==> src/rtl/can_tx_scheduler_pkg.sv <==
// Shared widths and scheduler state encoding for the CAN transmit mailbox scheduler.
package can_tx_scheduler_pkg;

    localparam int CAN_ID_W   = 11;
    localparam int CAN_DATA_W = 64;

    typedef enum logic [2:0] {
        ST_IDLE   = 3'd0,
        ST_SELECT = 3'd1,
        ST_START  = 3'd2,
        ST_BUSY   = 3'd3,
        ST_GAP    = 3'd4
    } sched_state_e;

endpackage

==> src/rtl/can_tx_scheduler_prio_sel.sv <==
// Lowest-ID arbiter over the pending mailboxes; a binary compare tree where the
// left (lower-index) branch wins ties, so equal IDs resolve to the lower mailbox.
module can_tx_scheduler_prio_sel
    import can_tx_scheduler_pkg::*;
#(
    parameter int NUM_MB = 4,
    parameter int IDX_W  = 2
) (
    input  logic [NUM_MB-1:0]               pending,
    input  logic [NUM_MB-1:0][CAN_ID_W-1:0] ids,
    output logic [IDX_W-1:0]                sel_idx,
    output logic                            valid
);

    localparam int LEAVES = 1 << $clog2(NUM_MB);
    localparam int NODES  = 2 * LEAVES - 1;

    logic                nv  [NODES];
    logic [CAN_ID_W-1:0] nid [NODES];
    logic [IDX_W-1:0]    nix [NODES];

    // Heap layout: node n has children 2n+1 (lower indices) and 2n+2.
    always_comb begin
        for (int n = 0; n < NODES; n++) begin
            nv[n]  = 1'b0;
            nid[n] = '0;
            nix[n] = '0;
        end
        for (int i = 0; i < NUM_MB; i++) begin
            nv[LEAVES-1+i]  = pending[i];
            nid[LEAVES-1+i] = ids[i];
            nix[LEAVES-1+i] = IDX_W'(i);
        end
        for (int n = LEAVES - 2; n >= 0; n--) begin
            if (nv[2*n+1] && (!nv[2*n+2] || (nid[2*n+1] <= nid[2*n+2]))) begin
                nid[n] = nid[2*n+1];
                nix[n] = nix[2*n+1];
            end else begin
                nid[n] = nid[2*n+2];
                nix[n] = nix[2*n+2];
            end
            nv[n] = nv[2*n+1] | nv[2*n+2];
        end
        sel_idx = nix[0];
        valid   = nv[0];
    end

endmodule

==> src/rtl/can_tx_scheduler.sv <==
// Transmit mailbox scheduler: holds NUM_MB frames, hands the lowest-ID pending
// frame to tx_block, and reports completion, start timeout and rejected writes.
module can_tx_scheduler
    import can_tx_scheduler_pkg::*;
#(
    parameter int NUM_MB   = 4,
    parameter int START_TO = 4096,
    parameter int GAP_CYC  = 16
) (
    input  logic                  clk,
    input  logic                  rst,
    input  logic                  wr_en,
    input  logic [2:0]            wr_idx,
    input  logic [CAN_ID_W-1:0]   wr_id,
    input  logic [CAN_DATA_W-1:0] wr_data,
    input  logic                  abort_en,
    input  logic [2:0]            abort_idx,
    input  logic                  txing,
    output logic                  tx_start,
    output logic [CAN_ID_W-1:0]   address_tx,
    output logic [CAN_DATA_W-1:0] tx_data,
    output logic [NUM_MB-1:0]     pending,
    output logic                  busy,
    output logic                  done,
    output logic [2:0]            done_idx,
    output logic                  wr_err,
    output logic                  to_err
);

    localparam int IDX_W   = $clog2(NUM_MB);
    localparam int SLOTS   = 1 << IDX_W;
    localparam int TMR_MAX = (START_TO > GAP_CYC) ? START_TO : GAP_CYC;
    localparam int TMR_W   = $clog2(TMR_MAX) + 1;
    // Marks which decoded slot numbers map onto a real mailbox.
    localparam logic [SLOTS-1:0] SLOT_MASK = SLOTS'({SLOTS{1'b1}} >> (SLOTS - NUM_MB));

    logic [NUM_MB-1:0][CAN_ID_W-1:0]   mb_id;
    logic [NUM_MB-1:0][CAN_DATA_W-1:0] mb_data;

    sched_state_e        state, state_nxt;
    logic [TMR_W-1:0]    timer;
    logic [IDX_W-1:0]    sel_idx;
    logic [IDX_W-1:0]    sel_cand;
    logic                sel_valid;
    logic [NUM_MB-1:0]   pending_nxt;

    logic [IDX_W-1:0]    wr_slot, abort_slot;
    logic                in_flight;
    logic                wr_hit_flight, wr_accept, abort_ok;
    logic                sel_load, frame_done, frame_to;
    logic                unused_idx_bits;

    assign wr_slot    = wr_idx[IDX_W-1:0];
    assign abort_slot = abort_idx[IDX_W-1:0];
    assign unused_idx_bits = ^{wr_idx, abort_idx};

    // The selected mailbox is locked against writes/aborts only while tx_block may be using it.
    assign in_flight     = (state == ST_START) || (state == ST_BUSY);
    assign wr_hit_flight = wr_en && in_flight && (wr_slot == sel_idx);
    assign wr_accept     = wr_en && SLOT_MASK[wr_slot] && !wr_hit_flight;
    assign abort_ok      = abort_en && SLOT_MASK[abort_slot] &&
                           !(in_flight && (abort_slot == sel_idx));

    assign busy = (state != ST_IDLE);

    can_tx_scheduler_prio_sel #(
        .NUM_MB (NUM_MB),
        .IDX_W  (IDX_W)
    ) u_prio_sel (
        .pending (pending),
        .ids     (mb_id),
        .sel_idx (sel_cand),
        .valid   (sel_valid)
    );

    always_ff @(posedge clk) begin
        if (!rst) begin
            state <= ST_IDLE;
        end else begin
            state <= state_nxt;
        end
    end

    always_comb begin
        state_nxt  = state;
        sel_load   = 1'b0;
        frame_done = 1'b0;
        frame_to   = 1'b0;
        case (state)
            ST_IDLE: begin
                if (|pending) state_nxt = ST_SELECT;
            end
            ST_SELECT: begin
                if (sel_valid) begin
                    state_nxt = ST_START;
                    sel_load  = 1'b1;
                end else begin
                    state_nxt = ST_IDLE;
                end
            end
            ST_START: begin
                if (txing) begin
                    state_nxt = ST_BUSY;
                end else if (timer == TMR_W'(START_TO - 1)) begin
                    state_nxt = ST_GAP;
                    frame_to  = 1'b1;
                end
            end
            ST_BUSY: begin
                if (!txing) begin
                    state_nxt  = ST_GAP;
                    frame_done = 1'b1;
                end
            end
            ST_GAP: begin
                if (timer == TMR_W'(GAP_CYC - 1)) state_nxt = ST_IDLE;
            end
            default: state_nxt = ST_IDLE;
        endcase
    end

    // Write wins over abort on the same mailbox; completion clears the sent one.
    always_comb begin
        pending_nxt = pending;
        if (abort_ok)   pending_nxt[abort_slot] = 1'b0;
        if (wr_accept)  pending_nxt[wr_slot]    = 1'b1;
        if (frame_done) pending_nxt[sel_idx]    = 1'b0;
    end

    always_ff @(posedge clk) begin
        if (!rst) begin
            timer <= '0;
        end else if (state_nxt != state) begin
            timer <= '0;
        end else if ((state == ST_START) || (state == ST_GAP)) begin
            timer <= timer + 1'b1;
        end
    end

    always_ff @(posedge clk) begin
        if (!rst) begin
            pending    <= '0;
            sel_idx    <= '0;
            tx_start   <= 1'b0;
            address_tx <= '0;
            tx_data    <= '0;
            done       <= 1'b0;
            done_idx   <= '0;
            wr_err     <= 1'b0;
            to_err     <= 1'b0;
        end else begin
            pending  <= pending_nxt;
            tx_start <= (state_nxt == ST_START);
            done     <= frame_done;
            to_err   <= frame_to;
            wr_err   <= wr_hit_flight;
            if (frame_done || frame_to) done_idx <= 3'(sel_idx);
            if (sel_load) begin
                sel_idx    <= sel_cand;
                address_tx <= mb_id[sel_cand];
                tx_data    <= mb_data[sel_cand];
            end
        end
    end

    // Frame storage survives reset; only the pending flags decide what is live.
    always_ff @(posedge clk) begin
        if (wr_accept) begin
            mb_id[wr_slot]   <= wr_id;
            mb_data[wr_slot] <= wr_data;
        end
    end

endmodule

==> config.mk <==
export PLATFORM = ihp-sg13g2
export DESIGN_NAME = can_tx_scheduler
export DESIGN_NICKNAME = d
export VERILOG_FILES = /design/src/rtl/can_tx_scheduler_pkg.sv /design/src/rtl/can_tx_scheduler_prio_sel.sv /design/src/rtl/can_tx_scheduler.sv
export SDC_FILE = /design/constraint.sdc
export NUM_CORES = 1
export LEC_CHECK = 0
export BUFFER_PORTS_ARGS = -buffer_cell sg13g2_buf_2
export CAP_MARGIN = 10
export CORE_MARGIN = 20
export CORE_UTILIZATION = 23
export CTS_CLUSTER_DIAMETER = 50
export DETAILED_ROUTE_END_ITERATION = 10
export GPL_TIMING_DRIVEN = 1
export SETUP_SLACK_MARGIN = 0.05
export SYNTH_ARGS = -nofsm -noshare
export SYNTH_HDL_FRONTEND = slang
export SYNTH_SLANG_ARGS = --single-unit
==> constraint.sdc <==
create_clock -name clk -period 7.9 [get_ports clk]
set_clock_uncertainty 0.2 [all_clocks]
set_input_delay 1.185 -clock clk [delete_from_list [all_inputs] [get_ports clk]]
set_output_delay 1.185 -clock clk [all_outputs]
set_load 0.05 [all_outputs]
==> metrics.cfg, run 1 <==
[critical_path]
crit_path_start_kind=flip-flop
critPathKind=reg -> reg
path_common_cell=buf_1
ff2ff_path_depth=18
rr_startpoint=mb_id[10]
cp.required_ps=7940
path_cells=xor2_1, nor4_2, and4_1, a221oi_1, o21ai_1, nand2_1, buf_1, mux2_1, o21ai_1, a21o_1, o21ai_1, a21oi_2, buf_1, buf_1, buf_1, buf_1, o21ai_1, nand3_1
r2r_slack_ps=3650
reg2reg_to=tx_data[36]
critPathMaxFanout=8
max_stage_delay_ps=480
crit_slowest_cell=nand2_1
arrival_ps=4290
crit_path_end_kind=flip-flop

[route]
vias_per_cell=5.653
wl_um=79490
vias=14770
initialDrtViolationCount=628
routedWlPerCell_um=30.42
final_antenna_net_count=0
dr.pass1.iters=4
drc=0

[synthesis]
syn_area_per_cell_um2=19.48
synth_warnings=1
syn_area_um2=37510
synth.distinct_cells=38
yosysTopAreaCellShare_pct=52.64
yosys_most_used_dff=dfrbpq_1
yosysTopAreaCell=dfrbpq_1
yosys-top-cells-area=dfrbpq_1, mux2_1, nand2_1
synth-seq-cells=403
synth_cells=1925
ys_seq_area_share_pct=52.64

[floorplanning]
n_tap_cell=0
initial_core_util_pct=23.22
row_count=106
die_x_um=443.8
coreArea_um2=161600
fp.dieH_um=443.8
pin_count=173
die_area_um2=197000

[placed_design]
place.gp.congestion=0.5224
dpl_worst_slack_ps=3592
placed_area_um2=41070
hpwl_um=61910
io_buffers=169

[pwr]
vdd_drop_max_mv=2.973
power_mw=6.792
p_per_area_nw_per_um2=146.9
power.leakage_nw=7513

[timing]
fin_crit_ps=4250
holdWs_ps=91.52
drv_fanout=1
rsz0062_at_grt=false
timing.slew.headroom_pct=73.82
setup_ws_ps=3650
period_share_pct=53.80
tightest_slew_ps=656.5
max_freq_mhz=235.3
hold_violations=0
finalSetupViolations=0
slew_violations=0
tns_ps=0

[clocking]
clkLatencyLatePin_ps=360
htree_levels=4
ctsLongestPathBuffers=3
cts.clk_slew.worst_paths_ps=20
clock-sinks=403
postCtsHoldBufs=0
cts_setup_buffers=0
cts_tree=done
numCtsBuffers=91
cts_resized=0
cts-root-buf=buf_16

[cells_and_area]
diodes=0
layout-drive-gt1-share_pct=11.98
finish.net_count=2642
stdcell_area_um2=46230
syn_to_final_growth_pct=23.27
final_cell_mix=dfrbpq_1, tiehi, mux2_1

[global_route]
grt_pass1_vias=15710
grt_max_degree=17
busiest_layer=Metal2
overflow=0
grt_use_metal3_pct=9.094
use_metal4_pct=0.04240
track_usage_pct=5.242
metal2_usage_pct=12.09
grt_first_pass_wirelength_um=118400
antenna_found_initial=2

[worst_hold_path]
min_path_cells=2
hold_start=address_tx[10]
min_path_type=reg -> reg
hold_end=address_tx[10]

[run_status]
violations=fanout limit
status=finished, violations left

[run]
cap_viol_max_count=0

-- synth_stat cells, types with 2 or more instances --
master / count
nand3b_1: 6
buf_2: 40
nand4_1: 68
o21ai_1: 126
nor4_2: 4
nor2b_1: 31
dfrbpq_1: 403
nand2b_1: 32
buf_8: 12
nor4_1: 3
and3_1: 5
nor3_1: 6
nor2_1: 37
buf_4: 16
mux2_1: 387
inv_1: 22
a22oi_1: 5
a21oi_1: 101
a221oi_1: 33
and4_1: 15
a21o_1: 9
xnor2_1: 20
a21oi_2: 3
xor2_1: 20
and2_1: 35
nand3_1: 83
buf_16: 7
nand2_1: 249
buf_1: 137
or2_1: 2
-- layer usage --
metal	vias up	routed length (um)
Metal1	7960	-
Metal2	6598	40480
Metal3	205	37750
Metal4	8	1219
Metal5	-	35
-- critical path, delay by kind of cell, from the launching register on --
kind,cells,cell delay (ps)
flops,1,220
simple gates,4,1000
buf+inv,5,1280
compound gates,7,1150
mux,1,190
xor+xnor,1,130
-- per-stage QoR --
step | util (%) | cells
floorplan | - | 2327
global placement | 25.42 | 2463
detailed placement | 25.42 | 2463
global route | 28.62 | 2613
finish | 28.62 | 2613
CTS | 28.62 | 2613
-- area by class of cell --
cell class | count | area (um^2)
clock buffers | 113 | 4908
clock inverters | 37 | 259.5
fillers | 10610 | 115300
inverters | 22 | 119.8
multi-input cells | 1286 | 15440
flip-flops and latches | 403 | 19740
tie cells | 404 | 2932
repair buffers | 348 | 2832
-- kinds of logic after synthesis --
logic type	synth area share, %
compound gates	7.372
simple gates	13.53
xor+xnor	1.548
other cells	0.03870
flops	52.64
mux	18.72
buf+inv	6.158
-- power by group --
part | switching (mW) | total, mW | internal (mW)
Sequential | 0.133 | 3.27 | 3.14
Combinational | 0.356 | 0.702 | 0.346
Clock | 0.808 | 2.82 | 2.00
-- worst max path at each step --
stage | end | slack, ps | startpoint
4_1_cts | tx_data[36] | 3540 | mb_id[10]
2_1_floorplan | mb_data[100] | 5170 | wr_idx[0]
3_5_place_dp | tx_data[36] | 3590 | mb_id[10]
3_3_place_gp | tx_data[41] | 3560 | mb_id[10]
5_1_grt | tx_data[36] | 3320 | mb_id[11]
6_report | tx_data[36] | 3650 | mb_id[10]
-- state kept, by name, indices dropped and copies added, names as in the netlist --
| register | flops |
|---|---|
| address_tx | 11 |
| done | 1 |
| done_idx | 2 |
| mb_data | 256 |
| mb_id | 44 |
| pending | 4 |
| sel_idx | 2 |
| state | 3 |
| timer | 13 |
| to_err | 1 |
| tx_data | 64 |
| tx_start | 1 |
| wr_err | 1 |
(Power assumes the default switching activity.)
==> run 2, diff against run 1 <==
==> constraint.sdc (replaced) <==
create_clock -name clk -period 4.2 [get_ports clk]
set_clock_uncertainty 0.2 [all_clocks]
set_input_delay 0.63 -clock clk [delete_from_list [all_inputs] [get_ports clk]]
set_output_delay 0.63 -clock clk [all_outputs]
set_load 0.05 [all_outputs]
==> metrics.cfg, run 2 (synthesis gave the netlist of run 1 again) <==
[run_status]
status=finished, violations left
violations=fanout limit

[cells_and_area]
diodes=0
final_cell_mix=dfrbpq_1, tiehi, mux2_1
layout-drive-gt1-share_pct=12.50
largest_reg_flops=256
largest_register=mb_data
finish.net_count=2654
reg.largest.list=mb_data: 256 flops, tx_data: 64 flops, mb_id: 44 flops
syn_to_final_growth_pct=23.62

[global_route]
grt_pass1_vias=15710
track_usage_pct=5.344
grt_max_degree=17
grt_first_pass_wirelength_um=119900
antenna_found_initial=2
overflow=0

[critical_path]
cp_num_buf_inv=2
path_cells=xnor2_1, nand3_1, nor4_2, a221oi_1, o21ai_1, nand2_1, mux2_1, a221oi_1, a221oi_1, o21ai_1, a21oi_2, buf_4, buf_1, o21ai_1, nand3_1
critPathKind=reg -> reg
critPathMaxFanout=8
path_delay_family=compound AO/OA/AOI/OAI gates
crit_slowest_cell=nand2_1
max_stage_delay_ps=430
crit_path_start_kind=flip-flop
arrival_ps=3700
cp.required_ps=4210
crit_path_end_kind=flip-flop

[floorplanning]
row_count=106
die_x_um=443.8
initial_core_util_pct=23.22
pin_count=173
die_area_um2=197000
fp.dieH_um=443.8
n_tap_cell=0
coreArea_um2=161600

[route]
final_antenna_net_count=0
dr.pass1.iters=4
vias=14930
initialDrtViolationCount=638
vias_per_cell=5.689
routedWlPerCell_um=30.93
wl_um=81200
drc=0

[placed_design]
hpwl_um=62510
place.gp.congestion=0.5131
io_buffers=169

[clocking]
cts-root-buf=buf_16
htree_levels=4
cts_setup_buffers=0
clock-sinks=403
cts_resized=0
numCtsBuffers=89
cts.clk_slew.worst_paths_ps=20
postCtsHoldBufs=0
ctsLongestPathBuffers=3
clkLatencyLatePin_ps=360
cts_tree=done

[timing]
slew_violations=0
tightest_slew_ps=609.3
finalSetupViolations=0
period_share_pct=87.74
hold_violations=0
drv_fanout=1
fin_crit_ps=3685
max_freq_mhz=271.4
rsz0062_at_grt=false
timing.slew.headroom_pct=75.70
tns_ps=0

[pwr]
vdd_drop_max_mv=3.379
power_mw=12.73
power.leakage_nw=7497
p_per_area_nw_per_um2=274.6

[worst_hold_path]
min_path_type=reg -> reg

[run]
cap_viol_max_count=0

## run 2: changes by cell type in the layout (fill, tap and decap cells not counted), sizes merged
cell	previous run	this run
buf	461	473
## run 2: per-stage QoR
stage,util (%),instances,setup WS [ps],cell area [um^2],hold WS [ps]
after floorplan,-,2327,1679,40420,74.20
after CTS,28.70,2625,554.6,46370,106.6
after detailed placement,25.53,2477,555.0,41240,99.71
after global placement,25.53,2477,609.6,41240,90.32
after global routing,28.70,2625,279.3,46370,9.982
final,28.70,2625,515.1,46370,110.3
## run 2: final timing paths
kind / from / end / slack, ps / cells after the start
worst max-delay path: mb_id[5] / tx_data[36] / 520 / 15
worst min-delay path: timer[9] / timer[9] / 110 / 2
worst max register to register: mb_id[5] / tx_data[36] / 520 / 15
worst min register to register: timer[9] / timer[9] / 110 / 2
## run 2: worst min-delay path, stage by stage, from the launching register on
cell and delay (ps):
dfrbpq_1 190, a21oi_1 50, nor3_1 40
## run 2: layout make-up
class | count | area, um^2
Inverter | 22 | 119.8
Sequential cell | 403 | 19740
Clock buffer | 111 | 4861
Clock inverter | 37 | 264.9
Multi-Input combinational cell | 1286 | 15440
Timing Repair Buffer | 362 | 3005
Tie cell | 404 | 2932
Fill cell | 10670 | 115200
## run 2: routing by layer
layer | wire length (um) | up-vias | track usage [%] | share of wire (%)
Metal1 | - | 7987 | - | -
Metal2 | 41050 | 6715 | 12.26 | 51
Metal3 | 38640 | 228 | 9.320 | 48
Metal4 | 1485 | 4 | 0.05088 | 1.8
Metal5 | 21 | - | 0 | 0.026
## run 2: power breakdown
group | switching (mW) | internal, mW | total, mW
sequential | 0.249 | 5.91 | 6.16
combinational | 0.680 | 0.656 | 1.34
clock | 1.50 | 3.73 | 5.24
total | 2.43 | 10.3 | 12.7
==> run 3, diff against run 2 <==
--- a/config.mk
+++ b/config.mk
@@ -12,6 +12,7 @@
 export CTS_CLUSTER_DIAMETER = 50
 export DETAILED_ROUTE_END_ITERATION = 10
 export GPL_TIMING_DRIVEN = 1
+export RECOVER_POWER = 100
 export SETUP_SLACK_MARGIN = 0.05
 export SYNTH_ARGS = -nofsm -noshare
 export SYNTH_HDL_FRONTEND = slang
==> metrics.cfg, run 3 (synthesis gave the netlist of run 1 again) <==
[floorplanning]
row_count=106
pin_count=173
die_area_um2=197000
die_x_um=443.8
initial_core_util_pct=23.22
n_tap_cell=0
fp.dieH_um=443.8
coreArea_um2=161600

[critical_path]
arrival_ps=3790
cp.required_ps=4210
r2r_slack_ps=420
ff2ff_path_depth=15
rr_startpoint=mb_id[16]
endpoint=tx_data[36]
critPathMaxFanout=8
startpoint=mb_id[16]
critPathKind=reg -> reg
crit_path_end_kind=flip-flop
crit_path_start_kind=flip-flop
reg2reg_to=tx_data[36]

[global_route]
overflow=0
track_usage_pct=5.344
grt_max_degree=17
grt_pass1_vias=15710
grt_first_pass_wirelength_um=119900
antenna_found_initial=2

[clocking]
cts_setup_buffers=0
cts.clk_slew.worst_paths_ps=20
cts_tree=done
cts_resized=0
htree_levels=4
clkLatencyLatePin_ps=360
numCtsBuffers=89
cts-root-buf=buf_16
clock-sinks=403
postCtsHoldBufs=0
ctsLongestPathBuffers=3

[pwr]
p_per_area_nw_per_um2=275.6
vdd_drop_max_mv=3.374
power.leakage_nw=7499

[route]
wl_um=81030
routedWlPerCell_um=30.87
final_antenna_net_count=0
dr.pass1.iters=4
drc=0
initialDrtViolationCount=660
vias_per_cell=5.685
vias=14920

[timing]
drv_fanout=1
tns_ps=0
hold_violations=0
rsz0062_at_grt=false
finalSetupViolations=0
fin_crit_ps=3778
slew_violations=0
period_share_pct=89.94
timing.slew.headroom_pct=75.89
tightest_slew_ps=604.4
setup_ws_ps=422.5
max_freq_mhz=264.7

[cells_and_area]
final_cell_mix=dfrbpq_1, tiehi, mux2_1
finish.net_count=2654
stdcell_area_um2=46150
utilization_pct=28.57
reg.largest.list=mb_data: 256 flops, tx_data: 64 flops, mb_id: 44 flops
layout-drive-gt1-share_pct=8.686
diodes=0
syn_to_final_growth_pct=23.06
largest_register=mb_data
largest_reg_flops=256

[placed_design]
dpl_worst_slack_ps=555.0
place.gp.congestion=0.5131
placed_area_um2=41240
io_buffers=169
hpwl_um=62510

[run_status]
violations=fanout limit
status=finished, violations left

[run]
cap_viol_max_count=0

[worst_hold_path]
min_path_type=reg -> reg

run 3: worst min-delay path by stage:
stage	start	end	depth (start not counted)	slack, ps
detailed placement	timer[9]	timer[9]	2	100
finish	timer[9]	timer[9]	2	110
floorplan	timer[9]	timer[9]	2	70
global route	wr_data[60]	mb_data[124]	2	10
CTS	timer[9]	timer[9]	2	110
global placement	timer[9]	timer[9]	2	90
run 3: metrics by stage:
step / cells / total power, mW / hold WS, ps
3_5_place_dp: 2477 / 7.519 / 99.71
6_report: 2625 / 12.72 / 108.6
3_3_place_gp: 2477 / 7.495 / 90.32
4_1_cts: 2625 / 12.79 / 106.6
5_1_grt: 2625 / 13.15 / 9.982
2_1_floorplan: 2327 / 7.228 / 74.20
run 3: area by class of cell:
type,count,area (um^2)
Clock buffer,111,4861
Clock inverter,37,264.9
Fill cell,10700,115400
Inverter,22,119.8
Multi-Input combinational cell,1286,15440
Sequential cell,403,19740
Tie cell,404,2932
Timing Repair Buffer,362,2798
run 3: worst max-delay path: stages, from the launching register on:
cell      delay (ps)
dfrbpq_1         260
xnor2_1          120
nand3_1          160
nor4_2           220
a221oi_1         140
o21ai_1          220
nand2_1          430
mux2_1           250
a221oi_1         140
a221oi_1         130
o21ai_1          290
a21oi_2          340
buf_1            270
buf_1            230
o21ai_1          160
nand3_1           90
run 3: power by group:
part | switching (mW) | internal (mW) | total (mW)
Combinational | 0.679 | 0.645 | 1.32
Clock | 1.50 | 3.73 | 5.24
Sequential | 0.247 | 5.91 | 6.15
Total | 2.43 | 10.3 | 12.7
run 3: routing by layer:
metal	routed length, um	global-route usage [%]	up-vias
Metal1	-	-	7985
Metal2	40810	12.26	6717
Metal3	38630	9.320	217
Metal4	1566	0.05088	4
Metal5	21	0	-
